## src/rtl/riscv_m_pkg.sv

```systemverilog
// Shared RV32M definitions: funct3 codes, unit FSM encoding and constants.
package riscv_m_pkg;

  localparam logic [2:0] F3_MUL    = 3'b000;
  localparam logic [2:0] F3_MULH   = 3'b001;
  localparam logic [2:0] F3_MULHSU = 3'b010;
  localparam logic [2:0] F3_MULHU  = 3'b011;
  localparam logic [2:0] F3_DIV    = 3'b100;
  localparam logic [2:0] F3_DIVU   = 3'b101;
  localparam logic [2:0] F3_REM    = 3'b110;
  localparam logic [2:0] F3_REMU   = 3'b111;

  localparam logic [31:0] XLEN_ONES = 32'hFFFF_FFFF;
  localparam logic [31:0] XLEN_MIN  = 32'h8000_0000;

  typedef enum logic [1:0] {
    ST_IDLE = 2'd0,
    ST_CALC = 2'd1,
    ST_DONE = 2'd2
  } state_t;

endpackage

```

## src/rtl/muldiv_datapath.sv

```systemverilog
// Accumulator, radix-2 shift-add / restoring-divide step and sign fix-up.
module muldiv_datapath
  import riscv_m_pkg::*;
(
  input  logic        clk,
  input  logic        rst_n,
  input  logic        load,
  input  logic        step,
  input  logic [2:0]  funct3,
  input  logic [31:0] op_a,
  input  logic [31:0] op_b,
  output logic        special_c,
  output logic [31:0] result_c
);

  logic [2:0]  f3_q;
  logic [63:0] acc_q;
  logic [31:0] oper_q;
  logic        neg_q;
  logic        spec_q;
  logic [31:0] spec_val_q;

  logic        sign_a, sign_b;
  logic [31:0] mag_a, mag_b;
  logic [31:0] spec_val;
  logic [32:0] mul_sum, div_shift, div_diff;
  logic [63:0] acc_next, mul_p;
  logic [31:0] quo, rem;

  // Operand signs/magnitudes and the cases that skip iteration entirely.
  always_comb begin
    sign_a    = (funct3 != F3_MULHU) && (funct3 != F3_DIVU) && (funct3 != F3_REMU) && op_a[31];
    sign_b    = ((funct3 == F3_MUL) || (funct3 == F3_MULH) || (funct3 == F3_DIV) ||
                 (funct3 == F3_REM)) && op_b[31];
    mag_a     = sign_a ? 32'(-op_a) : op_a;
    mag_b     = sign_b ? 32'(-op_b) : op_b;
    special_c = 1'b0;
    spec_val  = '0;
    if (funct3[2] && (op_b == '0)) begin
      special_c = 1'b1;
      spec_val  = funct3[1] ? op_a : XLEN_ONES;
    end else if (((funct3 == F3_DIV) || (funct3 == F3_REM)) &&
                 (op_a == XLEN_MIN) && (op_b == XLEN_ONES)) begin
      special_c = 1'b1;
      spec_val  = funct3[1] ? 32'h0 : XLEN_MIN;
    end
  end

  // Multiply keeps the multiplier in acc[31:0]; divide keeps dividend/quotient there.
  always_comb begin
    mul_sum   = {1'b0, acc_q[63:32]} + {1'b0, (acc_q[0] ? oper_q : 32'h0)};
    div_shift = {acc_q[63:32], acc_q[31]};
    div_diff  = div_shift - {1'b0, oper_q};
    if (f3_q[2]) begin
      acc_next = div_diff[32] ? {div_shift[31:0], acc_q[30:0], 1'b0}
                              : {div_diff[31:0], acc_q[30:0], 1'b1};
    end else begin
      acc_next = {mul_sum, acc_q[31:1]};
    end
  end

  always_comb begin
    mul_p = neg_q ? 64'(-acc_q) : acc_q;
    quo   = neg_q ? 32'(-acc_q[31:0]) : acc_q[31:0];
    rem   = neg_q ? 32'(-acc_q[63:32]) : acc_q[63:32];
    if (spec_q) begin
      result_c = spec_val_q;
    end else if (!f3_q[2]) begin
      result_c = (f3_q == F3_MUL) ? mul_p[31:0] : mul_p[63:32];
    end else begin
      result_c = f3_q[1] ? rem : quo;
    end
  end

  always_ff @(posedge clk) begin
    if (!rst_n) begin
      f3_q       <= '0;
      acc_q      <= '0;
      oper_q     <= '0;
      neg_q      <= 1'b0;
      spec_q     <= 1'b0;
      spec_val_q <= '0;
    end else if (load) begin
      f3_q       <= funct3;
      spec_q     <= special_c;
      spec_val_q <= spec_val;
      neg_q      <= (funct3[2] && funct3[1]) ? sign_a : (sign_a ^ sign_b);
      if (funct3[2]) begin
        acc_q  <= {32'h0, mag_a};
        oper_q <= mag_b;
      end else begin
        acc_q  <= {32'h0, mag_b};
        oper_q <= mag_a;
      end
    end else if (step) begin
      acc_q <= acc_next;
    end
  end

endmodule

```

## src/rtl/riscv_muldiv_unit.sv

```systemverilog
// Iterative RV32M multiply/divide unit with a one-cycle register-file writeback.
module riscv_muldiv_unit
  import riscv_m_pkg::*;
#(
  parameter int unsigned XLEN   = 32,
  parameter int unsigned ITER_W = 6
) (
  input  logic            clk,
  input  logic            rst_n,
  input  logic            start,
  input  logic            kill,
  input  logic [2:0]      funct3,
  input  logic [XLEN-1:0] op_a,
  input  logic [XLEN-1:0] op_b,
  input  logic [4:0]      rd_addr,
  output logic            busy,
  output logic            wb_enable,
  output logic [4:0]      wb_addr,
  output logic [XLEN-1:0] wb_data
);

  state_t            state_q, state_d;
  logic [ITER_W-1:0] cnt_q, cnt_d;
  logic [4:0]        rd_q, rd_d;
  logic              busy_d, wbe_d;
  logic [4:0]        wb_addr_d;
  logic [XLEN-1:0]   wb_data_d;
  logic              load_c, step_c, special_c;
  logic [XLEN-1:0]   result_c;

  muldiv_datapath u_dp (
    .clk       (clk),
    .rst_n     (rst_n),
    .load      (load_c),
    .step      (step_c),
    .funct3    (funct3),
    .op_a      (op_a),
    .op_b      (op_b),
    .special_c (special_c),
    .result_c  (result_c)
  );

  // Next-state and registered-output logic; kill always wins over progress.
  always_comb begin
    state_d   = state_q;
    cnt_d     = cnt_q;
    rd_d      = rd_q;
    wbe_d     = 1'b0;
    wb_addr_d = wb_addr;
    wb_data_d = wb_data;
    load_c    = 1'b0;
    step_c    = 1'b0;
    unique case (state_q)
      ST_IDLE: begin
        if (start && !kill) begin
          load_c  = 1'b1;
          rd_d    = rd_addr;
          cnt_d   = '0;
          state_d = special_c ? ST_DONE : ST_CALC;
        end
      end
      ST_CALC: begin
        if (kill) begin
          state_d = ST_IDLE;
        end else begin
          step_c = 1'b1;
          cnt_d  = cnt_q + ITER_W'(1);
          if (cnt_q == ITER_W'(31)) state_d = ST_DONE;
        end
      end
      ST_DONE: begin
        state_d = ST_IDLE;
        if (!kill && (rd_q != 5'd0)) begin
          wbe_d     = 1'b1;
          wb_addr_d = rd_q;
          wb_data_d = result_c;
        end
      end
      default: state_d = ST_IDLE;
    endcase
    busy_d = (state_d != ST_IDLE);
  end

  always_ff @(posedge clk) begin
    if (!rst_n) begin
      state_q   <= ST_IDLE;
      cnt_q     <= '0;
      rd_q      <= '0;
      busy      <= 1'b0;
      wb_enable <= 1'b0;
      wb_addr   <= '0;
      wb_data   <= '0;
    end else begin
      state_q   <= state_d;
      cnt_q     <= cnt_d;
      rd_q      <= rd_d;
      busy      <= busy_d;
      wb_enable <= wbe_d;
      wb_addr   <= wb_addr_d;
      wb_data   <= wb_data_d;
    end
  end

endmodule

```

## config.mk

```make
export PLATFORM = ihp-sg13g2
export DESIGN_NAME = riscv_muldiv_unit
export DESIGN_NICKNAME = d
export VERILOG_FILES = /design/src/rtl/riscv_m_pkg.sv /design/src/rtl/muldiv_datapath.sv /design/src/rtl/riscv_muldiv_unit.sv
export SDC_FILE = /design/constraint.sdc
export NUM_CORES = 1
export LEC_CHECK = 0
export ABC_AREA = 1
export CAP_MARGIN = 5
export CORE_ASPECT_RATIO = 1.5
export CORE_MARGIN = 35
export CORE_UTILIZATION = 55
export DETAILED_ROUTE_END_ITERATION = 7
export DONT_BUFFER_PORTS = 1
export GPL_ROUTABILITY_DRIVEN = 0
export PLACE_DENSITY = 0.74
export SYNTH_ARGS = -nofsm -noshare
export SYNTH_HDL_FRONTEND = slang
export SYNTH_SLANG_ARGS = --single-unit
```

## constraint.sdc

```tcl
create_clock -name clk -period 3 [get_ports clk]
set_input_delay 0.45 -clock clk [delete_from_list [all_inputs] [get_ports clk]]
set_output_delay 0.45 -clock clk [all_outputs]
set_load 0.1 [all_outputs]
```

* After elaboration in Yosys (flattened, before gate mapping)
Cells that the tools add are included.
** Word-level totals
- Flip-flop bits (word level) :: 185
- Input bits :: 76
- Output and inout port bits :: 39
** Operators by class
- Bitwise gates (word level) :: 1
- Reduce and logical (&&, ||, !) cells :: 27
- Equality and inequality tests :: 13
- $add $sub $neg :: 8
- Mux-type cells :: 36
** Operator list (count)
- $mux W32 :: 15
- $mux W64 :: 5
- $neg A32 Y32 :: 4
- $eq A32 B32 Y1 const B :: 2
- $neg A64 Y64 :: 1
- $add A32 B32 Y33 :: 1
- $sub A33 B32 Y33 :: 1
- $logic_not A32 Y1 :: 1
- $mux W6 :: 2
- $pmux W6 S2 :: 1
- $logic_and A1 B1 Y1 :: 10
- $mux W1 :: 8
- $mux W2 :: 4
- $add A6 B1 Y6 const B :: 1
- $eq A3 B3 Y1 const B :: 2
- $eq A6 B5 Y1 const B :: 1
- $logic_not A3 Y1 :: 2
- $ne A3 B3 Y1 const B :: 2
- $reduce_and A2 Y1 :: 3
- $reduce_bool A2 Y1 :: 3
- $reduce_bool A5 Y1 :: 1
- $logic_or A1 B1 Y1 :: 4
- $ne A2 B2 Y1 const B :: 2
- $pmux W2 S2 :: 1
- other kinds (8) :: 8

* Longest topological paths before layout
Gate-level depths: netlist of the first run.
- Depth in word-level cells :: 10
- Gate-level depth with buffers :: 40
- Mapped depth without buffers :: 38

* Hierarchy
A second synthesis of the first run with hierarchy kept.
** Unflattened totals
- Cells, all modules :: 2563
- Area total of the unflattened synthesis :: 31651.9 um^2
** Modules (own cells, without submodules)
- muldiv_datapath :: area an instance 27186.6 um^2, instances 1, seq. area each 6515.5 um^2, cells each 2323
- riscv_muldiv_unit :: area an instance 4465.2 um^2, instances 1, seq. area each 2547.4 um^2, cells each 240

* Worst setup path after synthesis of the first run
Ideal clock, no wire load.
- Path kind :: input to register
- From :: input op_b[0]
- To :: register u_dp.spec_val_q[21]
- Library setup time :: 0.123 ns
- Stages :: 37
- Buffers on the path :: 2
- Path slack :: -0.075 ns
- Arrival :: 2.952 ns
- Path through :: inv_4 -> nand3b_1 -> or2_2 -> nor2_2 -> nand2b_2 -> nor2_2 -> nand2b_2 -> or2_2 -> nor2_2 -> nand2b_2 -> nor2_2 -> nand2_2 -> nor2_2 -> inv_1 -> nor2_2 -> inv_4 -> nor3_2 -> nand2b_2 -> nor3_2 -> nand2b_2 -> nor2_2 -> nand2_2 -> nor2_2 -> inv_1 -> nor2_2 -> nand2b_2 -> nor2_2 -> nand2_2 -> nor2_2 -> inv_1 -> nor2_2 -> nand4_1 -> buf_4 -> nor2_2 -> buf_8 -> a22oi_1 -> nor2_2
** RTL lines
- start: declaration :: line riscv_muldiv_unit.sv:14 : input logic [XLEN-1:0] op_b,
- end signal: assignment :: line muldiv_datapath.sv:86 : spec_val_q <= spec_val;
- end: declaration :: line muldiv_datapath.sv:21 : logic [31:0] spec_val_q;

* Final worst setup path of the first run
- From :: register u_dp.acc_q[2]
- To :: register wb_data[26]
** Between the ends
- Cells in the longest elaborated chain, start to end :: 5
** Ends and longest elaborated chain
- start: declaration :: line muldiv_datapath.sv:17 : logic [63:0] acc_q;
- start signal: assignment :: line muldiv_datapath.sv:89 : acc_q <= {32'h0, mag_a};
- start signal: assignment :: line muldiv_datapath.sv:92 : acc_q <= {32'h0, mag_b};
- start signal: assignment :: line muldiv_datapath.sv:96 : acc_q <= acc_next;
- $neg A64 Y64 or $neg A32 Y32 (tied branches) :: line muldiv_datapath.sv:63, muldiv_datapath.sv:64
- $mux W64 or $mux W32 (tied branches) :: line muldiv_datapath.sv:63, muldiv_datapath.sv:64
- $mux W32 (on tied branches) :: line muldiv_datapath.sv:69, muldiv_datapath.sv:71
- $mux W32 * :: line muldiv_datapath.sv:68 : end else if (!f3_q[2]) begin
- $mux W32 * :: line muldiv_datapath.sv:66 : if (spec_q) begin
- end signal: assignment :: line riscv_muldiv_unit.sv:100 : wb_data <= wb_data_d;
- end: declaration :: line riscv_muldiv_unit.sv:19 : output logic [XLEN-1:0] wb_data
Mark *: on every way between the ends. The rest lies on a longest branch, timed or not.
A chain may end at the register's enable or synchronous reset.

==> results of run 1 <==
-- final timing paths --
check | start | end | slack (ns)
worst max register to register | u_dp.acc_q[2]$_SDFFE_PN0P_ | wb_data[26]$_SDFFE_PN0P_ | -0.39
worst min-delay path | rst_n | rd_q[2]$_SDFFE_PN0P_ | 0.26
worst min register to register | cnt_q[1]$_SDFFE_PN0P_ | cnt_q[1]$_SDFFE_PN0P_ | 0.29
worst max-delay path | u_dp.acc_q[2]$_SDFFE_PN0P_ | wb_data[26]$_SDFFE_PN0P_ | -0.39
-- state kept, by name, indices dropped and copies added, names as in the netlist --
name,flops
u_dp.spec_val_q,32
u_dp.neg_q,1
cnt_q,6
busy,1
wb_data,32
rd_q,5
u_dp.acc_q,64
state_q,2
wb_enable,1
u_dp.f3_q,3
u_dp.spec_q,1
wb_addr,5
u_dp.oper_q,32
-- routing by layer --
metal | vias up | track usage
Metal4 | 7 | 0.01162
Metal1 | 9529 | -
Metal5 | - | 0
Metal2 | 8836 | 0.2662
Metal3 | 1132 | 0.1627
-- cell families (layout without fill, tap and decap cells) --
kind of cell / after synthesis / after routing / synth area share
flops: 185 / 185 / 0.2890
xor+xnor: 128 / 128 / 0.05926
simple gates: 1141 / 1141 / 0.3027
buf+inv: 468 / 781 / 0.1363
other cells: 1 / 185 / 0.0002315
compound gates: 680 / 680 / 0.2125
-- worst register-to-register path, delay by kind of cell (launching register included) --
family / cells / stage delay, ns
and+or+nand+nor: 25 / 2.20
buffers and inverters: 8 / 0.57
AOI/OAI and AO/OA: 3 / 0.29
DFF: 1 / 0.20
-- through the flow --
step | worst slack (ns) | total power [mW] | TNS (ns) | hold WS, ns
after detailed placement | -0.3555 | 4.636 | -19.77 | 0.2865
after CTS | -0.1337 | 8.016 | -1.833 | 0.1998
final | -0.3932 | 8.120 | -13.05 | 0.2600
after global routing | -0.5701 | 8.368 | -34.14 | 0.2145
after floorplan | -0.07298 | 4.384 | -2.072 | 0.2646
after global placement | -0.3081 | 4.611 | -15.00 | 0.2759
-- power by group --
group / internal (mW) / switching (mW)
Sequential: 3.44 / 0.0590
Clock: 2.37 / 0.961
Combinational: 0.497 / 0.787
Total: 6.31 / 1.81
-- final cells by class --
type                       count  area, um^2
multi-input combinational   1949       18460
timing repair buffer         472        4193
fill                        2989       19130
clock buffer                  49        2223
tie                          185        1343
clock inverter                 7       38.10
inverter                     253        1526
sequential                   185        9076
-- cells in the final DEF, fill, tap and decap left out --
cell      count
inv_1       222
inv_4         7
dfrbpq_2      7
buf_2        18
nor3_2        6
dfrbpq_1    178
xnor2_1     105
inv_8         5
nor4_1        8
or2_1         2
o21ai_1     215
nand4_1      12
or2_2         2
buf_4         3
nand2_1     356
inv_2        26
buf_8        25
nand3b_1     18
a21oi_1     295
nand3_1     125
a22oi_1      56
buf_1       418
and2_1        7
nor2b_1      21
and3_1        3
nand2b_1     75
nor4_2        1
nor2_2       71
xor2_1       23
a21o_1        5
a221oi_1     63
tiehi       185
nand2b_2     12
nor3_1       61
nor2_1      277
a21oi_2      46
buf_16       57
nand2_2      84
-- what timing repair did --
item / in CTS / in global routing
hold endpoints to repair: 0 / 0
setup buffers: 43 / 73
setup endpoints to repair: 76 / 105
pin swaps: 12 / 71
resized for setup: 54 / 118
gates cloned: 0 / 0
==> flow_summary.ini, run 1 <==
[drt]
dr_wl_metal3_um = 34280
wl_metal4_um = 8216
vias = 19500
wire_per_inst_um = 26.51
routed_via_density = 6.292
firstDrtPassIters = 5
drt_wl_total_um = 82190
drt-metal2-wl_um = 39660
initialDrtViolationCount = 1575
route.detailed.drc = 0
highest_layer = Metal5
drtAntennaViolNets = 0

[sta]
hold_viol_final = 0
rsz0062_at_grt = true
period_minus_slack_ns = 3.393
max_slew_margin = 0.8098
post-route-period-util = 1.131
worst_slack_ns = -0.3932
drv_fanout = 1
slew_violations = 0
finalClockSkew_ns = 0.01716
finalSetupViolCount = 79
tightest_slew_ns = 0.4769
clock.fmax_ghz = 0.2947

[clocking]
cts_max_path_buffers = 3
clkTransAtPathRegs_ns = 0.02
cts_tree = done
cts_buffers = 49
cts_root_buffer = buf_16
cts.hold.buffers_added = 0
htreeDepth = 5
clk-insertion-delay-late_ns = 0.31
clock_sinks = 185

[die]
fp.dieH_um = 362.4
dieArea_um2 = 96030
coreArea_um2 = 55990
start_util = 0.5601
num_rows = 76
n_tap_cell = 0
io_pins = 115
die_x_um = 265.0

[critical_path]
cpMostUsedCell = nor2_2
end_kind = flip-flop
crit_arrival_ns = 3.57
cp-start-kind = flip-flop
crit_type = flip-flop to flip-flop
path_delay_family = simple AND/OR/NAND/NOR gates
cp.required_ns = 3.18
slowest_stage = dfrbpq_2
path_depth = 36
slowest_delay_ns = 0.20
path_buf_inv = 8
rr_worst_depth = 36
crit_fanout = 4

[logic_synthesis]
ys.flop_type = dfrbpq_1
yosys_warnings = 1
synth_cells = 2603
netlist_top_cells_count = nand2_1, a21oi_1, nor2_1
yosysMostFrequentCell = nand2_1
ys_seq_area_frac = 0.2890
syn_area_um2 = 31360
yosys-top-cells-area = dfrbpq_1, a21oi_1, nand2_1
yosysTopAreaCellShare = 0.2890
synth-seq-cells = 185
syn_area_per_cell_um2 = 12.05
yosysTopAreaCell = dfrbpq_1
ys_types = 38

[power_and_ir_drop]
p_per_area_nw_per_um2 = 220.3
leakage_nw = 1392
vdd_drop_max_v = 0.01163

[layout]
final_util = 0.6584
n_antenna_cell = 0
area_delta_synth_final_pct = 17.55
drive_gt1_frac = 0.1194
fin_cells = 3100
nNetsFinal = 3171
stdcell_area_um2 = 36860

[global_route]
gr-total-overflow = 0
antenna_found_initial = 0
grt_use_total = 0.1075
grt_max_degree = 37
grt_pass1_vias = 17690
grt_pass1_wl_um = 120900

[hold_path]
hp-class = input pin to flip-flop
hold_depth = 2

[run]
cap_violations = 0

[status]
violations = max-fanout violations, negative setup slack
status = complete, but fails checks

[placement]
dp_cells = 2938
dp_hpwl_um = 64740
placed_area_um2 = 32870
port_buffers = 0
Power figures use the tool's default switching activity.
==> run 2: changes to the inputs <==
Settings changed: ABC_AREA 1 to not set, GPL_TIMING_DRIVEN set to 0, TNS_END_PERCENT set to 20.
==> run 2 against run 1 <==
The run ends with max-fanout violations unresolved. Synthesized cell count grew 5.8%. Final area is 6.5% higher. Via count grew 17%. Sequential power shrank 2%. Cell count is 3.1% higher. Global-route usage up 3.7 points. Maximum frequency increased by 15%. Hold slack better by 0.0027 ns. Utilization decreased by 0.92 points. Count of clock-buffer cells in the layout unchanged. Critical endpoint is now u_dp.spec_val_q[14]$_SDFFE_PN0P_. Highest routed layer unchanged.
==> flow_summary.ini, run 2 <==
[status]
status = complete, but fails checks
violations = max-fanout violations

[clocking]
cts_tree = done
cts_max_path_buffers = 3
htreeDepth = 5
cts_buffers = 49
clk-insertion-delay-late_ns = 0.30
cts.hold.buffers_added = 0
clock_sinks = 185
clkTransAtPathRegs_ns = 0.02
cts_root_buffer = buf_16

[die]
n_tap_cell = 0
coreArea_um2 = 60490
die_x_um = 272.8
num_rows = 79
start_util = 0.5610
fp.dieH_um = 374.2
dieArea_um2 = 102100
io_pins = 115

[global_route]
grt_use_total = 0.1448
grt_pass1_vias = 20130
grt_max_degree = 17
gr-total-overflow = 0
grt_pass1_wl_um = 161700
antenna_found_initial = 0

[critical_path]
r2r_slack_ns = 0.12
endpoint = u_dp.spec_val_q[14]$_SDFFE_PN0P_
slowest_stage = nor4_2
end_kind = flip-flop
crit_arrival_ns = 3.10
rr_worst_depth = 19
cp-start-kind = input pin
slowest_delay_ns = 0.28
path_delay_family = simple AND/OR/NAND/NOR gates
path_depth = 19
crit_type = input pin to flip-flop
startpoint = op_b[0]
crit_fanout = 8
cp_cell_sequence = buf_4 -> or4_1 -> buf_4 -> or3_2 -> or4_1 -> buf_4 -> or3_2 -> buf_8 -> nor4_2 -> nand2b_2 -> nor2_2 -> buf_8 -> nand3b_1 -> nor4_2 -> nand2_2 -> buf_8 -> buf_16 -> buf_1 -> o21ai_1
path_buf_inv = 8
rr_endpoint = wb_data[29]$_SDFFE_PN0P_
r2r-start = u_dp.acc_q[0]$_SDFFE_PN0P_
cp.required_ns = 3.16

[power_and_ir_drop]
p_switching_mw = 1.918
finalPower_mw = 8.219
vdd_drop_max_v = 0.01457
p_comb_frac = 0.171
p_int_mw = 6.300
sw_frac_of_total = 0.2333
leakage_nw = 1526
power_frac_seq = 0.418
p_per_area_nw_per_um2 = 209.3
p_clk_frac = 0.411

[placement]
pre_cts_slack_ns = -1.257
dp_hpwl_um = 96570
placed_area_um2 = 36640
port_buffers = 0

[run]
cap_violations = 0

[logic_synthesis]
synth_mux_area_frac = 0.01444
ys_seq_area_frac = 0.2671
ys_types = 42
netlist_top_cells_count = nand2_1, o21ai_1, a21oi_1
ys.flop_type = dfrbpq_1
yosys_warnings = 1
synth-seq-cells = 185
synth_xor_area_frac = 0.1052
synth_compound_area_frac = 0.2289
synth_cells = 2754
yosys-top-cells-area = dfrbpq_1, o21ai_1, xnor2_1
yosysTopAreaCell = dfrbpq_1
yosys.area_share.simple = 0.2670
syn_area_per_cell_um2 = 12.32
yosysTopAreaCellShare = 0.2671
syn_area_um2 = 33940
synth_comb_area_leader = simple AND/OR/NAND/NOR gates
yosysMostFrequentCell = nand2_1

[sta]
clock.fmax_ghz = 0.3394
hold_viol_final = 0
period_minus_slack_ns = 2.946
slew_violations = 0
worst_slack_ns = 0.05366
rsz0062_at_grt = true
finalSetupViolCount = 0
drv_fanout = 1
hold_ws_ns = 0.2627
finalClockSkew_ns = 0.006892
tns_ns = 0
post-route-period-util = 0.9821
tightest_slew_ns = 0.5165
max_slew_margin = 0.7940

[layout]
n_antenna_cell = 0
multiInputGateArea_um2 = 20930
ff_latch_area_um2 = 9063
drive_gt1_frac = 0.07601
area_delta_synth_final_pct = 15.71
top_register = u_dp.acc_q
final_common_cell = buf_1
nNetsFinal = 3268
final_cell_mix = buf_1, nand2_1, o21ai_1
fillers = 3286
largest_reg_flops = 64
stdcell_area_um2 = 39270

[drt]
initialDrtViolationCount = 2615
wire_per_inst_um = 36.06
firstDrtPassIters = 5
route.detailed.drc = 0
drt_wl_total_um = 115300
vias = 22750
routed_via_density = 7.117
drtAntennaViolNets = 0

[hold_path]
hp-class = input pin to flip-flop
run 2: layout make-up:
cell class / instances / share of cell area
multi-input cells: 2119 / 0.5329
flip-flops and latches: 185 / 0.2308
repair buffers: 203 / 0.04237
plain buffers: 364 / 0.09024
tie cells: 185 / 0.03419
clock buffers: 49 / 0.05660
inverters: 85 / 0.01192
clock inverters: 7 / 0.0009703
run 2: kinds of logic (layout without fill, tap and decap cells):
family	count (synthesis)	after routing
XOR/XNOR	246	246
AO/OA/AOI/OAI	785	785
AND/OR/NAND/NOR	1061	1061
multiplexers	27	27
buffers and inverters	449	708
flip-flops	185	185
other	1	185
run 2: worst min path at each step:
stage | from | endpoint | slack, ns | cells past startpoint
after global placement | u_dp.spec_val_q[13]$_SDFFE_PN0P_ | u_dp.spec_val_q[13]$_SDFFE_PN0P_ | 0.27 | 2
after detailed placement | u_dp.spec_val_q[13]$_SDFFE_PN0P_ | u_dp.spec_val_q[13]$_SDFFE_PN0P_ | 0.28 | 2
final | rd_addr[4] | rd_q[4]$_SDFFE_PN0P_ | 0.26 | 2
after global routing | rd_addr[4] | rd_q[4]$_SDFFE_PN0P_ | 0.24 | 2
after floorplan | u_dp.spec_val_q[13]$_SDFFE_PN0P_ | u_dp.spec_val_q[13]$_SDFFE_PN0P_ | 0.26 | 2
after CTS | rd_addr[4] | rd_q[4]$_SDFFE_PN0P_ | 0.23 | 2
run 2: metrics by stage:
| step | std cells | utilization |
|---|---|---|
| 5_1_grt | 3197 | 0.6492 |
| 3_5_place_dp | 3127 | 0.6058 |
| 6_report | 3197 | 0.6492 |
| 3_3_place_gp | 2938 | 0.5831 |
| 2_1_floorplan | 2938 | - |
| 4_1_cts | 3188 | 0.6463 |
run 2: what timing repair did:
action / in CTS / in global routing
setup buffers: 5 / 9
gates cloned: 0 / 0
pin swaps: 8 / 18
resized for setup: 32 / 22
setup endpoints to repair: 50 / 41
run 2: layer usage:
| metal | global-route usage | wire [um] | vias to the layer above |
|---|---|---|---|
| Metal5 | 0 | 459 | - |
| Metal4 | 0.06132 | 24680 | 75 |
| Metal3 | 0.1897 | 42440 | 2220 |
| Metal2 | 0.3502 | 47700 | 10320 |
| Metal1 | - | - | 10130 |
run 2: power by group through the flow:
stage               Sequential (mW)  Combinational [mW]  Clock (mW)
floorplan                      3.46               0.877           0
global route                   3.44                1.50        3.47
finish                         3.44                1.40        3.38
global placement               3.46                1.20           0
CTS                            3.44                1.34        3.37
detailed placement             3.46                1.31           0
==> run 3: changes to the inputs <==
Settings changed: GPL_TIMING_DRIVEN 0 to 1.
==> run 3 against run 2 <==
The flow still finishes with violations (max-fanout violations). Register-to-register slack better by 0.06 ns. Sequential power is 1% higher. Count of clock-buffer cells in the layout stayed put. Maximum frequency is 4.4% higher. Utilization is 5.6 points lower. Setup slack better by 0.12 ns. Critical endpoint is now u_dp.acc_q[63]$_SDFFE_PN0P_.
==> flow_summary.ini, run 3 (synthesis gave the netlist of run 2 again) <==
[status]
status = complete, but fails checks
violations = max-fanout violations

[placement]
placed_area_um2 = 33650
dp_hpwl_um = 71540
pre_cts_slack_ns = 0.2295
dp_cells = 2830
port_buffers = 0

[power_and_ir_drop]
vdd_drop_max_v = 0.008395
p_per_area_nw_per_um2 = 218.9
leakage_nw = 1699
finalPower_mw = 7.859

[die]
dieArea_um2 = 102100
start_util = 0.5610
fp.dieH_um = 374.2
n_tap_cell = 0
num_rows = 79
die_x_um = 272.8
coreArea_um2 = 60490
io_pins = 115

[critical_path]
crit_arrival_ns = 2.98
r2r-start = u_dp.oper_q[0]$_SDFFE_PN0P_
rr_endpoint = u_dp.acc_q[63]$_SDFFE_PN0P_
crit_type = flip-flop to flip-flop
r2r_slack_ns = 0.18
rr_worst_depth = 15
startpoint = u_dp.oper_q[0]$_SDFFE_PN0P_
end_kind = flip-flop
crit_fanout = 6
cp.required_ns = 3.16
cp-start-kind = flip-flop

[global_route]
gr-total-overflow = 0
antenna_found_initial = 0
grt_pass1_wl_um = 130000
grt_pass1_vias = 17770
grt_use_total = 0.1101
grt_max_degree = 68

[hold_path]
hp-start = rst_n
holdPathEnd = wb_data[15]$_SDFFE_PN0P_
hp-class = input pin to flip-flop
hold_depth = 2

[drt]
initialDrtViolationCount = 1954
route.detailed.drc = 0
wire_per_inst_um = 30.40
firstDrtPassIters = 5
drtAntennaViolNets = 0
drt_wl_total_um = 87720
routed_via_density = 6.998
vias = 20200

[sta]
rsz0062_at_grt = false
post-route-period-util = 0.9408
drv_fanout = 1
finalSetupViolCount = 0
worst_slack_ns = 0.1775
finalClockSkew_ns = 0.01217
tightest_slew_ns = 0.5609
slew_violations = 0
max_slew_margin = 0.7763
hold_ws_ns = 0.2555
clock.fmax_ghz = 0.3543
period_minus_slack_ns = 2.822
hold_viol_final = 0
tns_ns = 0

[clocking]
clk-insertion-delay-late_ns = 0.30
cts_setup_buffers = 0
cts_buffers = 49
cts_max_path_buffers = 3
cts.hold.buffers_added = 0
htreeDepth = 5
clock_sinks = 185
cts_root_buffer = buf_16
cts_tree = done
postCtsResizedCells = 0
clkTransAtPathRegs_ns = 0.02

[layout]
area_delta_synth_final_pct = 5.806
final_cell_mix = nand2_1, o21ai_1, a21oi_1
fin_cells = 2886
stdcell_area_um2 = 35910
final_common_cell = nand2_1
n_antenna_cell = 0
final_util = 0.5936
drive_gt1_frac = 0.03292
nNetsFinal = 2957
top_register = u_dp.acc_q
fillers = 3372
largest_reg_flops = 64

[run]
cap_violations = 0
-- run 3: cell count changes in the layout (fill, tap and decap cells not counted), sizes merged --
cell  change
buf     -311
-- run 3: worst max-delay path: stages (launching register included) --
cell      delay [ns]
dfrbpq_1        0.26
and2_1          0.15
a221oi_1        0.32
o21ai_1         0.25
a21o_1          0.18
a221oi_1        0.15
buf_1           0.19
o21ai_1         0.15
o21ai_1         0.13
nand3_1         0.09
buf_1           0.18
a22oi_1         0.19
a21oi_2         0.12
nor2_2          0.08
a21o_1          0.13
nand4_1         0.11
-- run 3: report_power, final --
group	switching (mW)	internal (mW)
Clock	0.975	2.37
Combinational	0.650	0.370
Sequential	0.0640	3.43
-- run 3: how the worst max path moves through the flow --
stage / to / slack, ns / cells past startpoint
2_1_floorplan: u_dp.spec_val_q[7]$_SDFFE_PN0P_ / 0.42 / 19
3_3_place_gp: u_dp.acc_q[63]$_SDFFE_PN0P_ / 0.32 / 15
3_5_place_dp: u_dp.acc_q[63]$_SDFFE_PN0P_ / 0.23 / 15
4_1_cts: u_dp.acc_q[63]$_SDFFE_PN0P_ / 0.22 / 15
5_1_grt: u_dp.acc_q[63]$_SDFFE_PN0P_ / 0.007 / 15
6_report: u_dp.acc_q[63]$_SDFFE_PN0P_ / 0.18 / 15
-- run 3: area by class of cell --
class                   instances  area [um^2]  share of cell area
clock inverters                 7        38.10            0.001061
repair buffers                256         1880             0.05235
multi-input cells            2119        20890              0.5819
flip-flops and latches        185         9063              0.2524
inverters                      85        468.1             0.01304
clock buffers                  49         2223             0.06190
tie cells                     185         1343             0.03739
-- run 3: metal layers --
layer	share of wire	GRT usage	vias up	routed length (um)
Metal5	0.00093	0	-	82
Metal4	0.12	0.007937	18	10650
Metal3	0.40	0.1558	1412	35310
Metal2	0.48	0.2906	9282	41690
Metal1	-	-	9484	-
